File: src/rtl/slvds_pkg.sv
// Shared constants and frame field offsets for the serial-LVDS test link.
package slvds_pkg;

  localparam int unsigned FRAME_LEN = 64;
  localparam int unsigned SYNC_W    = 2;
  localparam logic [1:0]  SYNC      = 2'b11;
  localparam logic        FLAG_DATA = 1'b1;
  localparam logic        FLAG_IDLE = 1'b0;

  // Channel id width: at least one bit even for a two-way link
  function automatic int unsigned ch_width(input int unsigned nch);
    return (nch <= 2) ? 1 : unsigned'($clog2(nch));
  endfunction

  // Channel id starts right after the sync pattern
  function automatic int unsigned id_lsb();
    return SYNC_W;
  endfunction

  // Payload follows the channel id
  function automatic int unsigned data_lsb(input int unsigned ch_w);
    return SYNC_W + ch_w;
  endfunction

  // Data/idle flag follows the payload
  function automatic int unsigned flag_bit(input int unsigned ch_w, input int unsigned data_w);
    return SYNC_W + ch_w + data_w;
  endfunction

  // Even parity bit over id, payload and flag
  function automatic int unsigned par_bit(input int unsigned ch_w, input int unsigned data_w);
    return SYNC_W + ch_w + data_w + 1;
  endfunction

endpackage

File: src/rtl/slvds_rr_arbiter.sv
// NCH-way round-robin arbiter; pointer advances past the winner only when enabled.
module slvds_rr_arbiter
  import slvds_pkg::*;
#(
  parameter int unsigned NCH = 4,
  localparam int unsigned CH_W = slvds_pkg::ch_width(NCH)
) (
  input  logic            clk,
  input  logic            rst,
  input  logic [NCH-1:0]  req,
  input  logic            en,
  output logic [NCH-1:0]  gnt,
  output logic [CH_W-1:0] idx,
  output logic            hit
);

  logic [CH_W-1:0] rr;

  // First requester at or after rr, else first requester from channel 0
  always_comb begin
    idx = '0;
    hit = 1'b0;
    for (int unsigned i = 0; i < NCH; i++) begin
      if (!hit && req[i] && (CH_W'(i) >= rr)) begin
        hit = 1'b1;
        idx = CH_W'(i);
      end
    end
    for (int unsigned i = 0; i < NCH; i++) begin
      if (!hit && req[i]) begin
        hit = 1'b1;
        idx = CH_W'(i);
      end
    end
    gnt = (en && hit) ? (NCH'(1) << idx) : '0;
  end

  // Pointer moves to the channel after the winner on an enabled grant
  always_ff @(posedge clk) begin
    if (rst) begin
      rr <= '0;
    end else if (en && hit) begin
      rr <= (32'(idx) == NCH - 1) ? '0 : idx + CH_W'(1);
    end
  end

endmodule

File: src/rtl/slvds_link_scheduler.sv
// Shares one serial test link between NCH requesters, one word per frame slot.
module slvds_link_scheduler #(
  parameter int unsigned NCH       = 4,
  parameter int unsigned DATA_W    = 16,
  parameter int unsigned FRAME_LEN = slvds_pkg::FRAME_LEN,
  localparam int unsigned CH_W     = slvds_pkg::ch_width(NCH)
) (
  input  logic                  clk,
  input  logic                  rst,
  input  logic [NCH-1:0]        req_valid,
  input  logic [NCH*DATA_W-1:0] req_data,
  output logic [NCH-1:0]        req_ready,
  input  logic                  idle_fill_en,
  output logic                  q,
  output logic                  frame_start,
  output logic [CH_W-1:0]       grant_id,
  output logic                  frame_is_data
);

  import slvds_pkg::*;

  localparam int unsigned CNT_W    = $clog2(FRAME_LEN);
  localparam int unsigned ID_LSB   = id_lsb();
  localparam int unsigned DATA_LSB = data_lsb(CH_W);
  localparam int unsigned FLAG_BIT = flag_bit(CH_W, DATA_W);
  localparam int unsigned PAR_BIT  = par_bit(CH_W, DATA_W);

  logic [CNT_W-1:0]     cnt;
  logic [FRAME_LEN-1:0] shreg;
  logic [FRAME_LEN-1:0] frame_c;
  logic [DATA_W-1:0]    idle_cnt;
  logic [DATA_W-1:0]    pay_c;
  logic [CH_W-1:0]      id_c;
  logic [CH_W-1:0]      arb_idx;
  logic [NCH-1:0]       arb_gnt;
  logic                 arb_hit;
  logic                 decide_c;
  logic                 send_c;
  logic                 flag_c;

  assign decide_c  = (cnt == '0) && !rst;
  assign req_ready = arb_gnt;

  slvds_rr_arbiter #(.NCH(NCH)) u_arb (
    .clk (clk),
    .rst (rst),
    .req (req_valid),
    .en  (decide_c),
    .gnt (arb_gnt),
    .idx (arb_idx),
    .hit (arb_hit)
  );

  // Next frame image: granted word, idle counter word, or an all-zero empty slot
  always_comb begin
    frame_c = '0;
    id_c    = '0;
    pay_c   = '0;
    flag_c  = FLAG_IDLE;
    send_c  = 1'b0;
    if (arb_hit) begin
      id_c   = arb_idx;
      flag_c = FLAG_DATA;
      send_c = 1'b1;
      for (int unsigned i = 0; i < NCH; i++) begin
        if (arb_idx == CH_W'(i)) pay_c = req_data[i*DATA_W +: DATA_W];
      end
    end else if (idle_fill_en) begin
      pay_c  = idle_cnt;
      send_c = 1'b1;
    end
    if (send_c) begin
      frame_c[SYNC_W-1:0]          = SYNC;
      frame_c[ID_LSB +: CH_W]      = id_c;
      frame_c[DATA_LSB +: DATA_W]  = pay_c;
      frame_c[FLAG_BIT]            = flag_c;
      frame_c[PAR_BIT]             = ^{id_c, pay_c, flag_c};
    end
  end

  // Slot counter, frame load at the decision cycle, serial shift-out and idle counter
  always_ff @(posedge clk) begin
    if (rst) begin
      cnt           <= '0;
      shreg         <= '0;
      q             <= 1'b0;
      frame_start   <= 1'b0;
      grant_id      <= '0;
      frame_is_data <= 1'b0;
      idle_cnt      <= '0;
    end else begin
      cnt         <= (cnt == CNT_W'(FRAME_LEN - 1)) ? '0 : cnt + CNT_W'(1);
      frame_start <= 1'b0;
      if (cnt == '0) begin
        q             <= frame_c[0];
        shreg         <= frame_c >> 1;
        frame_start   <= send_c;
        frame_is_data <= arb_hit;
        if (arb_hit) begin
          grant_id <= arb_idx;
        end else if (idle_fill_en) begin
          idle_cnt <= idle_cnt + DATA_W'(1);
        end
      end else begin
        q     <= shreg[0];
        shreg <= shreg >> 1;
      end
    end
  end

endmodule

File: config.mk
export PLATFORM = asap7
export DESIGN_NAME = slvds_link_scheduler
export DESIGN_NICKNAME = d
export VERILOG_FILES = /design/src/rtl/slvds_pkg.sv /design/src/rtl/slvds_rr_arbiter.sv /design/src/rtl/slvds_link_scheduler.sv
export SDC_FILE = /design/constraint.sdc
export NUM_CORES = 1
export LEC_CHECK = 0
export ABC_AREA = 1
export BUFFER_PORTS_ARGS = -buffer_cell BUFx2_ASAP7_75t_R
export CAP_MARGIN = 20
export CORE_MARGIN = 2
export CORE_UTILIZATION = 45
export CORNER = WC
export CTS_CLUSTER_SIZE = 24
export DETAILED_ROUTE_END_ITERATION = 8
export PLACE_DENSITY = 0.68
export SLEW_MARGIN = 20
export SYNTH_ARGS = -nofsm -noshare
export SYNTH_HDL_FRONTEND = slang
export SYNTH_SLANG_ARGS = --single-unit
export TNS_END_PERCENT = 20
File: constraint.sdc
# times in ps, capacitances in fF
create_clock -name clk -period 687 [get_ports clk]
set_input_delay 137.4 -clock clk [delete_from_list [all_inputs] [get_ports clk]]
set_output_delay 137.4 -clock clk [all_outputs]
set_load 2 [all_outputs]
[After elaboration in Yosys (flattened, before gate mapping)]
Index checks and enable logic that the tools add are counted.
W data, S select, Z words.
Storage, ports and cells
  register bits: 92
Operators by class
  reductions and logical operators: 28
  magnitude comparators: 3
  mux-type cells: 30
  equality and inequality tests: 4
  bitwise operators: 2
  shift-type cells: 1
  add/sub/neg operators: 3
Operator list (count)
  $mux W16: 6
  $mux W22: 1
  $mux W21: 1
  $reduce_xor A19 Y1: 1
  $add A16 B1 Y16 const B: 1
  $mux W2: 8
  $mux W1: 13
  $logic_and A1 B1 Y1: 12
  $logic_not A1 Y1: 8
  $add A6 B1 Y6 const B: 1
  $eq A6 B6 Y1 const B: 1
  $logic_not A6 Y1: 1
  $reduce_or A2 Y1: 3
  $eq A2 B2 Y1 const B: 2
  $ge A1 B2 Y1 const A: 2
  $mux W4: 1
  $shl A1 B2 Y4 const A: 1
  $reduce_and A3 Y1: 1
  $add A2 B1 Y2 const B: 1
  $eq A2 B1 Y1 const B: 1
  $ge A2 B2 Y1 const A: 1
  $logic_not A2 Y1: 1
  $not A1 Y1: 2
  $reduce_and A2 Y1: 1

[Depth between registers and ports, before layout]
Gate-level depths: netlist of run 1.
  depth after elaboration: 35
  mapped depth: 18

[Cells and area by module]
From an unflattened synthesis of run 1, not the netlist that was laid out.
Second synthesis, totals
  cell total of the unflattened synthesis: 421
  area, all modules: 50.476 um^2
Modules (own cells, without submodules)
  slvds_link_scheduler: cells an instance 382, area an instance 46.423 um^2, instances 1, seq. area each 13.997 um^2
  slvds_rr_arbiter: cells an instance 39, area an instance 4.053 um^2, instances 1, seq. area each 0.583 um^2

[Worst setup path before layout of run 1]
No wires, ideal clock.
  path kind: input to register
  from: in req_valid[2]
  to: reg shreg[20]
  path buffers: 1
  required time: 657.8 ps
  stages: 16
  arrival time: 633.2 ps
  path slack: 24.6 ps
  path through: OAI21x1 AOI21x1 NOR2x1 AOI21x1 NAND2x2 BUFx6f OAI21x1 OAI21x1 NAND2x1 XOR2x1 XNOR2x2 NAND2x1 AOI21x1 NOR2x1 OAI21x1 NOR2x2
Between the ends
  word-level cells in the longest chain between the ends: 27
  elaborated cells on any way between the ends: 39
  classes of those cells: eq/ne (3); mux (22); reduce/logical (14)
RTL lines
  start: declaration: RTL line slvds_link_scheduler.sv:10  | input logic [NCH-1:0] req_valid,
  $logic_and A1 B1 Y1 (2 in a row): RTL line slvds_rr_arbiter.sv:24  | if (!hit && req[i] && (CH_W'(i) >= rr)) begin
  $mux W1: RTL line slvds_rr_arbiter.sv:24
  $logic_not A1 Y1: RTL line slvds_rr_arbiter.sv:24
  $logic_and A1 B1 Y1: RTL line slvds_rr_arbiter.sv:24
  $mux W1: RTL line slvds_rr_arbiter.sv:24
  $logic_not A1 Y1: RTL line slvds_rr_arbiter.sv:30  | if (!hit && req[i]) begin
  $logic_and A1 B1 Y1: RTL line slvds_rr_arbiter.sv:30
  $mux W1: RTL line slvds_rr_arbiter.sv:30
  (+7 left out)
  $logic_and A1 B1 Y1: RTL line slvds_rr_arbiter.sv:30
  $mux W2: RTL line slvds_rr_arbiter.sv:30
  $logic_not A2 Y1: RTL line slvds_link_scheduler.sv:66  | if (arb_idx == CH_W'(i)) pay_c = req_data[i*DATA_W +: DATA_W];
  $mux W16 (4 in a row): RTL line slvds_link_scheduler.sv:66
  $mux W16: RTL line slvds_link_scheduler.sv:61  | if (arb_hit) begin
  $reduce_xor A19 Y1: RTL line slvds_link_scheduler.sv:77  | frame_c[PAR_BIT] = ^{id_c, pay_c, flag_c};
  $mux W22 (*): RTL line slvds_link_scheduler.sv:72  | if (send_c) begin
  $mux W21 (*): RTL line slvds_link_scheduler.sv:94  | if (cnt == '0) begin
  end signal: assignment: RTL line slvds_link_scheduler.sv:96  | shreg <= frame_c >> 1;
  end signal: assignment: RTL line slvds_link_scheduler.sv:106  | shreg <= shreg >> 1;
  end: declaration: RTL line slvds_link_scheduler.sv:29  | logic [FRAME_LEN-1:0] shreg;
Mark *: on every way between the ends. The rest lies on a longest branch, timed or not.
A chain may end at the register's enable or synchronous reset.

[Worst setup path in the final report of run 1]
  from: reg u_arb.rr[1]
  to: reg shreg[20]
Between the ends
  word-level cells in the longest chain between the ends: 35
  elaborated cells on any way between the ends: 50
  classes of those cells: order compare (3); eq/ne (3); mux (25); reduce/logical (19)
RTL lines
  start: declaration: RTL line slvds_rr_arbiter.sv:17  | logic [CH_W-1:0] rr;
  start signal: assignment: RTL line slvds_rr_arbiter.sv:43  | rr <= (32'(idx) == NCH - 1) ? '0 : idx + CH_W'(1);
  $ge A1 B2 Y1: RTL line slvds_rr_arbiter.sv:24
  $logic_and A1 B1 Y1: RTL line slvds_rr_arbiter.sv:24
  $mux W1: RTL line slvds_rr_arbiter.sv:24
  $logic_not A1 Y1: RTL line slvds_rr_arbiter.sv:24
  $logic_and A1 B1 Y1 (2 in a row): RTL line slvds_rr_arbiter.sv:24
  $mux W1: RTL line slvds_rr_arbiter.sv:24
  $logic_not A1 Y1: RTL line slvds_rr_arbiter.sv:24
  $logic_and A1 B1 Y1 (2 in a row): RTL line slvds_rr_arbiter.sv:24
  (+14 left out)
  $logic_and A1 B1 Y1: RTL line slvds_rr_arbiter.sv:30
  $mux W2: RTL line slvds_rr_arbiter.sv:30
  $logic_not A2 Y1: RTL line slvds_link_scheduler.sv:66
  $mux W16 (4 in a row): RTL line slvds_link_scheduler.sv:66
  $mux W16: RTL line slvds_link_scheduler.sv:61
  $reduce_xor A19 Y1: RTL line slvds_link_scheduler.sv:77
  $mux W22 (*): RTL line slvds_link_scheduler.sv:72
  $mux W21 (*): RTL line slvds_link_scheduler.sv:94
Marked as above.

==> run_results.csv, run 1 <==
group,metric,value,unit
status,status,"finished, final reports clean",
timing,relSlewSlack,45.65,%
placement,portBuffers,79,
routing,drt_first_pass_iters,2,
routing,routed_wl,1191,um
synthesis,synth.largest_area_cell,"DFFHQNx1",
synthesis,avgSynthCellArea,0.1136,um2
synthesis,synth_fp_nets,537,
power_and_ir_drop,power,240.8,uW
power_and_ir_drop,vdd_drop_max,2101,uV
global_routing,grt_max_degree,21,
critical_path,critical_path_arrival,747,ps
clock_tree,cts_buffers,5,
critical_path,start_kind,"flip-flop",
timing,clock_skew,5.317,ps
die,rows,39,
min_path,hp-start,"shreg[3]",
clock_tree,cts_tree,"done",
critical_path,cp.required,750,ps
critical_path,crit_path_end_kind,"flip-flop",
timing,tightest_slew,173.9,ps
min_path,hp-class,"flip-flop to flip-flop",
routing,drc,0,
critical_path,worstSetupPathType,"flip-flop to flip-flop",
synthesis,synth-seq-cells,50,
routing,post_drt_via_cell_ratio,6.186,
final_layout,layout.nets,650,
global_routing,grt_pass1_wl,1911,um
synthesis,synth_common_cells,"INVx1, NAND2x1, DFFHQNx1",
synthesis,yosysMostFrequentCell,"INVx1",
final_layout,area_growth,21.48,%
clock_tree,max-clock-path-buffers,2,
synthesis,synth_top_area_share,27.54,%
critical_path,critical_path.max_fanout,5,
power_and_ir_drop,p_leak,0.7370,uW
die,dieArea,220.4,um2
global_routing,grt_pass1_vias,3991,
final_layout,post-route-util,56.84,%
clock_tree,clock-sinks,50,
clock_tree,insertion_delay,84,ps
routing,via_count,4064,
synthesis,ys_seq_area_share,27.54,%
die,initial_core_util,46.79,%
synthesis,ys.flop_type,"DFFHQNx1",
synthesis,ys_async_sr_fraction,0,%
placement,gp_congestion,0.5623,
synthesis,yosys_warnings,1,
synthesis,syn_area,52.94,um2
clock_tree,htreeDepth,2,
routing,drtIter0Drc,55,
final_layout,regArea,14.58,um2
final_layout,drive_above_1_share,32.30,%
flow_run,drv_cap,0,
global_routing,grtUsageTotal,6.501,%
synthesis,synth_area_leaders,"DFFHQNx1, NAND2x1, INVx1",
die,die_w,14.85,um
timing,setup_violations,0,
final_layout,nFillCells,625,
placement,dp_hpwl,1008,um
final_layout,fin_cells,657,
clock_tree,clockRootBuffer,"BUFx4",
timing,maxSlewViolCount,0,
synthesis,syn_inst,466,
final_layout,multi_input_area,32.08,um2
timing,hold_viol_final,0,
timing,rsz0062_at_grt,"yes",
timing,hold_ws,71.44,ps
routing,post_drt_wl_per_cell,1.813,um
critical_path,regToRegSetupSlack,3,ps
timing,fin_crit_sh,99.51,%
die,core-area,113.2,um2
power_and_ir_drop,pwr_density_cell,3744,nW/um2
timing,fmax,1.463,GHz
clock_tree,cts.clk_slew.worst_paths,40,ps
synthesis,yosysUniqueCellTypes,29,
critical_path,timing.rr.start,"u_arb.rr[1]",
global_routing,grt.overflow.total,0,
placement,dp.cells,647,
critical_path,setup.worst_path.start,"u_arb.rr[1]",
routing,ant_nets,0,
die,boundaryPins,80,
die,die_h,14.85,um
clock_tree,cts_hold_repair.buffers,0,
timing,post-route-min-period,683.6,ps
final_layout,diodes,0,
[layout by cell type, fill, tap and decap left out, drive strengths merged, types with 7 or more instances in the layout]
master	netlist	routed
NAND2	70	70
AO22	15	15
AND2	25	25
DFFHQN	50	50
OAI21	34	34
AO21	23	23
INV	98	98
BUF	21	134
NAND3	26	26
XOR2	11	11
NOR2	24	24
AND3	26	26
OA21	7	7
AOI21	16	16
[worst max-delay path: stages, from the launching register on]
cell and delay (ps):
DFFHQNx1 111, OAI21x1 51, BUFx2 43, AOI21x1 18
AOI21x1 66, NOR2x2 55, NAND2x1 29, NAND2x1 18
OAI21x1 25, NAND2x1 21, XOR2x2 58, XNOR2x2 61
NAND2x1 20, AOI21x1 18, NOR2x1 25, OAI21x1 24
NOR2x2 16
[flip-flops by register name (all words and copies together), names as in the netlist]
signal and count:
shreg 21, idle_cnt 16, cnt 6, grant_id 2
u_arb.rr 2, frame_is_data 1, frame_start 1, q 1
[path summary, 6_finish.rpt]
kind	endpoint	cells after the start
worst max-delay path	shreg[20]	16
worst min-delay path	shreg[2]	1
worst max register to register	shreg[20]	16
worst min register to register	shreg[2]	1
[where the power goes]
part	switching, uW	internal (uW)	total (uW)	leakage [uW]
clock	20.9	22.9	43.7	0.0191
combinational	62.6	54.8	118	0.584
sequential	2.22	76.7	79.1	0.134
[per-layer routing]
metal / GRT usage [%] / routed length, um
M7: 0 / 0
M6: 0 / 0
M5: 3.142 / 90
M4: 1.572 / 75
M3: 13.02 / 576
M2: 13.87 / 449
[logic make-up after synthesis]
kind of cell	after synthesis	synth area share (%)
AND/OR/NAND/NOR	178	33.65
buffers and inverters	119	11.98
flip-flops	50	27.54
AO/OA/AOI/OAI	103	21.87
XOR/XNOR	16	4.957
[through the flow]
stage	worst slack, ps	cell area (um2)	TNS, ps
4_1_cts	0.9828	64.15	0
6_report	3.391	64.31	0
3_3_place_gp	-27.61	62.83	-28.24
5_1_grt	-25.44	64.31	-44.04
3_5_place_dp	-37.44	62.83	-44.02
2_1_floorplan	24.58	52.94	0
[layout make-up]
cell class                 instances  area share, %
clock buffer                       7          1.587
inverter                          98          6.688
multi-input combinational        297          49.88
sequential                        50          22.67
tap                               78          3.537
timing repair buffer             127          15.64
[timing repair]
item	4_1_cts	5_1_grt
setup buffers	2	0
pin swaps	1	1
gates resized for setup	3	5
gates cloned	1	0
endpoints found under the setup margin	2	4
No activity file was read; power rests on OpenSTA's default activity.
==> run 2, diff against run 1 <==
Settings changed: ABC_AREA 1 to 0, PLACE_DENSITY 0.68 to 0.69.
==> run 2 against run 1 <==
Synthesized cell count decreased by 20%. Critical endpoint unchanged. Hold slack got worse by 5.9 ps. Largest power group unchanged. Sequential cell count unchanged. Largest cell class unchanged.
==> run_results.csv, run 2 <==
group,metric,value,unit
routing,post_drt_via_cell_ratio,7.024,
synthesis,ys.flop_type,"DFFHQNx1",
synthesis,yosysUniqueCellTypes,32,
final_layout,stdcell_area,57.11,um2
routing,m2_length,420,um
routing,ant_nets,0,
synthesis,ys_seq_area_share,30.45,%
critical_path,critical_path_arrival,732,ps
global_routing,grt.overflow.total,0,
routing,via_count,3744,
routing,m3_length,498,um
synthesis,synth-seq-cells,50,
clock_tree,insertion_delay,88,ps
flow_run,drv_cap,0,
critical_path,critical_path.max_fanout,7,
final_layout,multi_input_area,29.57,um2
synthesis,synth_fp_nets,443,
final_layout,drive_above_1_share,50.76,%
status,status,"finished, final reports clean",
synthesis,synth.largest_area_cell,"DFFHQNx1",
final_layout,nFillCells,561,
routing,drt_first_pass_iters,7,
final_layout,reg_top3,"shreg (21), idle_cnt (16), cnt (6)",
timing,setup_tns,0,ps
critical_path,crit_path_end_kind,"flip-flop",
power_and_ir_drop,pwr_density_cell,3749,nW/um2
power_and_ir_drop,p_leak,0.6696,uW
min_path,hp-class,"input pin to flip-flop",
routing,dr_wl_m4,145,um
die,rows,37,
synthesis,synth_top_area_share,30.45,%
routing,routed_wl,1115,um
final_layout,layout.nets,529,
clock_tree,cts_buffers,5,
placement,gp_congestion,0.5618,
final_layout,largest_reg_flops,21,
timing,hold_viol_final,0,
routing,drtIter0Drc,129,
global_routing,grt_pass1_wl,1775,um
synthesis,syn_inst,372,
synthesis,synth_area_leaders,"DFFHQNx1, OAI21x1, OA211x2",
final_layout,top_register,"shreg",
synthesis,syn_area,47.88,um2
timing,clock_skew,10.42,ps
die,dieArea,204.9,um2
routing,post_drt_wl_per_cell,2.092,um
timing,post-route-min-period,663.3,ps
die,initial_core_util,46.71,%
clock_tree,cts_hold_repair.buffers,0,
final_layout,regArea,14.58,um2
placement,dp_hpwl,934.2,um
timing,setup_violations,0,
placement,placed_area,56.15,um2
die,die_w,14.32,um
timing,tightest_slew,165.6,ps
critical_path,start_kind,"flip-flop",
clock_tree,max-clock-path-buffers,2,
die,boundaryPins,80,
placement,portBuffers,79,
global_routing,grtUsageTotal,6.493,%
final_layout,diodes,0,
clock_tree,cts.clk_slew.worst_paths,70,ps
final_layout,layout_common_cells,"BUFx2, DFFHQNx1, INVx1",
die,die_h,14.32,um
timing,fmax,1.508,GHz
clock_tree,htreeDepth,2,
die,core-area,102.5,um2
final_layout,final_common_cell,"BUFx2",
power_and_ir_drop,power,214.1,uW
synthesis,avgSynthCellArea,0.1287,um2
timing,maxSlewViolCount,0,
power_and_ir_drop,vdd_drop_max,1786,uV
global_routing,grt_max_degree,32,
timing,rsz0062_at_grt,"no",
critical_path,worstSetupPathType,"flip-flop to flip-flop",
synthesis,yosys_warnings,1,
final_layout,area_growth,19.27,%
synthesis,synth_common_cells,"DFFHQNx1, BUFx2, INVx1",
timing,relSlewSlack,48.25,%
clock_tree,clockRootBuffer,"BUFx2",
clock_tree,cts_tree,"done",
synthesis,ys_async_sr_fraction,0,%
global_routing,grt_pass1_vias,3576,
routing,drc,0,
timing,fin_crit_sh,96.55,%
synthesis,yosysMostFrequentCell,"DFFHQNx1",
critical_path,cp.required,756,ps
clock_tree,clock-sinks,50,
==> run 2: kinds of logic (layout without fill, tap and decap cells) <==
logic type	count (synthesis)	after routing	share of synthesized area [%]
XOR/XNOR	27	27	9.135
AO/OA/AOI/OAI	133	133	33.95
flip-flops	50	50	30.45
buffers and inverters	63	150	8.009
AND/OR/NAND/NOR	99	99	18.45
==> run 2: final timing paths <==
path,startpoint,end,cells past startpoint,slack [ps]
hold / removal,rst,grant_id[1],2,65
hold reg to reg,shreg[0],q,1,69
setup reg to reg,u_arb.rr[1],shreg[20],12,24
setup / recovery,u_arb.rr[1],shreg[20],12,24
==> run 2: metal layers <==
metal / up-vias / track usage [%]
M2: 1986 / 13.53
M3: 221 / 11.96
M4: 46 / 3.862
M1: 1489 / -
M6: 0 / 0
M7: - / 0
M5: 2 / 2.576
==> run 2: worst max-delay path: stages (launching register included) <==
cell and delay, ps:
DFFHQNx1 105, INVx1 52, AO21x1 40, AOI221x1 37, BUFx2 56, AO222x2 68, OA21x2 44, XNOR2x2 47
XNOR2x2 55, XNOR2x1 33, XNOR2x2 47, XNOR2x1 31, AND2x2 30
==> run 2: report_power, final <==
group          leakage (uW)  internal (uW)  switching (uW)
sequential            0.134           77.2            2.78
combinational         0.519           54.2            38.8
clock                0.0166           18.9            21.5
total                 0.670            150            63.1
==> run 2: stage by stage <==
stage | worst slack, ps | std cells | hold WS, ps | utilization, %
floorplan | -21.81 | 372 | 68.88 | -
global placement | -19.21 | 525 | 70.93 | 54.78
detailed placement | -22.34 | 525 | 71.93 | 54.78
CTS | 15.17 | 533 | 66.11 | 55.70
global route | 10.06 | 533 | 60.43 | 55.72
finish | 23.68 | 533 | 65.50 | 55.72
==> run 2: timing repair <==
| item | CTS | global route |
|---|---|---|
| setup endpoints to repair | 0 | 1 |
| setup buffers | 0 | 0 |
| gates resized for setup | 0 | 1 |
==> run 2: cell type report <==
cell class,count,share of cell area (%)
multi-input combinational,259,51.77
sequential,50,25.53
timing repair buffer,113,15.04
tap,74,3.778
inverter,29,2.221
clock buffer,7,1.532
clock inverter,1,0.1276
==> run 3, diff against run 2 <==
--- a/config.mk
+++ b/config.mk
@@ -16,2 +16,3 @@
 export PLACE_DENSITY = 0.69
+export RECOVER_POWER = 100
 export SLEW_MARGIN = 20
--- a/constraint.sdc
+++ b/constraint.sdc
@@ -4,2 +4,2 @@
 set_output_delay 137.4 -clock clk [all_outputs]
-set_load 2 [all_outputs]
+set_load 1 [all_outputs]
==> run 3 against run 2 <==
Worst setup slack lost 1.1 ps. Largest cell class unchanged. Die area stayed put. Critical path depth did not move. Sequential power about the same. Total power is 0.31% lower. Global-route usage is the same. Clock skew about the same. Count of clock-buffer cells in the layout unchanged. Register-to-register slack hardly changed. Sequential cell count unchanged.
==> run_results.csv, run 3 (synthesis results as in run 2) <==
group,metric,value,unit
status,status,"finished, final reports clean",
timing,hold_viol_final,0,
critical_path,regToRegSetupSlack,23,ps
final_layout,post-route-util,55.63,%
critical_path,crit_path_end_kind,"flip-flop",
final_layout,fin_cells,533,
critical_path,cp_slowest_stage_delay,104,ps
clock_tree,insertion_delay,88,ps
critical_path,crit_top_cell,"XNOR2x2",
power_and_ir_drop,pwr_density_cell,3743,nW/um2
die,die_h,14.32,um
final_layout,layout_common_cells,"BUFx2, DFFHQNx1, INVx1",
clock_tree,cts_tree,"done",
clock_tree,cts.clk_slew.worst_paths,70,ps
placement,dp.cells,525,
power_and_ir_drop,p_leak,0.6672,uW
global_routing,grt_max_degree,32,
routing,routed_wl,1115,um
timing,tightest_slew,165.6,ps
die,initial_core_util,46.71,%
power_and_ir_drop,power,213.5,uW
final_layout,final_common_cell,"BUFx2",
timing,rsz0062_at_grt,"no",
clock_tree,clock-sinks,50,
die,dieArea,204.9,um2
timing,maxSlewViolCount,0,
die,die_w,14.32,um
clock_tree,htreeDepth,2,
routing,post_drt_via_cell_ratio,7.013,
critical_path,critPathSlowestCell,"DFFHQNx1",
timing,fin_crit_sh,96.72,%
critical_path,crit_family,"XOR/XNOR gates",
routing,post_drt_wl_per_cell,2.092,um
routing,drt_first_pass_iters,7,
clock_tree,max-clock-path-buffers,2,
global_routing,grt.overflow.total,0,
critical_path,crit_chain,"BUFx2, AND3x1, AO221x2, OA31x2, OA21x2, OA21x2, XOR2x2, XNOR2x2, XNOR2x2, XNOR2x2, XNOR2x1, AND2x2",
critical_path,start_kind,"flip-flop",
timing,clock_skew,10.42,ps
global_routing,grtUsageTotal,6.493,%
critical_path,path_buf_inv,1,
timing,setup_violations,0,
final_layout,top_register,"shreg",
flow_run,drv_cap,0,
min_path,hp-class,"input pin to flip-flop",
routing,drtIter0Drc,119,
clock_tree,cts_buffers,5,
timing,setup_ws,22.56,ps
placement,gp_congestion,0.5618,
timing,post-route-min-period,664.4,ps
final_layout,largest_reg_flops,21,
clock_tree,clockRootBuffer,"BUFx2",
critical_path,critical_path_arrival,733,ps
placement,place_ws,-22.34,ps
clock_tree,cts_hold_repair.buffers,0,
die,core-area,102.5,um2
final_layout,nFillCells,562,
final_layout,drive_above_1_share,50.76,%
timing,fmax,1.505,GHz
die,boundaryPins,80,
global_routing,grt_pass1_wl,1775,um
routing,via_count,3738,
global_routing,grt_pass1_vias,3576,
critical_path,worstSetupPathType,"flip-flop to flip-flop",
final_layout,diodes,0,
final_layout,reg_top3,"shreg (21), idle_cnt (16), cnt (6)",
critical_path,critical_path.max_fanout,9,
clock_tree,cts_setup_buffers,0,
routing,drc,0,
placement,dp_hpwl,934.2,um
timing,relSlewSlack,48.26,%
power_and_ir_drop,vdd_drop_max,1786,uV
routing,ant_nets,0,
final_layout,layout.nets,529,
die,rows,37,
critical_path,cp.required,756,ps
placement,portBuffers,79,
final_layout,area_growth,19.09,%
clock_tree,cts_resized,0,
[run 3: changes by cell type in the layout (fill, tap and decap cells not counted)]
cell | before | now
OR2x4 | 0 | 1
BUFx2 | 111 | 113
OR2x6 | 1 | 0
BUFx3 | 4 | 2
[run 3: where the power goes]
part / internal, uW / switching (uW)
clock network: 18.9 / 21.5
logic: 54.1 / 38.3
registers: 77.2 / 2.77
total: 150 / 62.6
[run 3: worst paths after layout]
path | cells past startpoint | to | startpoint
worst max-delay path | 12 | shreg[20] | u_arb.rr[1]
worst min register to register | 1 | q | shreg[0]
worst max register to register | 12 | shreg[20] | u_arb.rr[1]
worst min-delay path | 2 | grant_id[1] | rst
[run 3: cell type report]
class,instances,area [um2],area share [%]
clock buffers,7,0.8748,1.534
multi-input cells,259,29.51,51.75
well taps,74,2.158,3.784
repair buffers,113,8.558,15.01
inverters,29,1.268,2.224
flip-flops and latches,50,14.58,25.57
clock inverters,1,0.07290,0.1278
[run 3: per-layer routing]
| metal | vias to the layer above | wire (um) | GRT usage, % |
|---|---|---|---|
| M1 | 1489 | - | - |
| M2 | 1975 | 421 | 13.53 |
| M3 | 226 | 495 | 11.96 |
| M4 | 46 | 147 | 3.862 |
| M5 | 2 | 51 | 2.576 |
| M6 | 0 | 0 | 0 |
| M7 | - | 0 | 0 |
[run 3: worst register-to-register path, stage by stage (launching register included)]
cell and delay, ps:
DFFHQNx1 104, BUFx2 60, AND3x1 34, AO221x2 75
OA31x2 46, OA21x2 37, OA21x2 39, XOR2x2 51
XNOR2x2 53, XNOR2x2 41, XNOR2x2 46, XNOR2x1 31
AND2x2 30
[run 3: metrics by stage]
| step | hold slack [ps] | TNS (ps) | cell area (um2) |
|---|---|---|---|
| final | 65.50 | 0 | 57.02 |
| after floorplan | 68.88 | -52.79 | 48.11 |
| after global placement | 70.93 | -34.85 | 56.15 |
| after CTS | 66.11 | 0 | 57.10 |
| after detailed placement | 71.93 | -40.68 | 56.15 |
| after global routing | 60.43 | 0 | 57.02 |
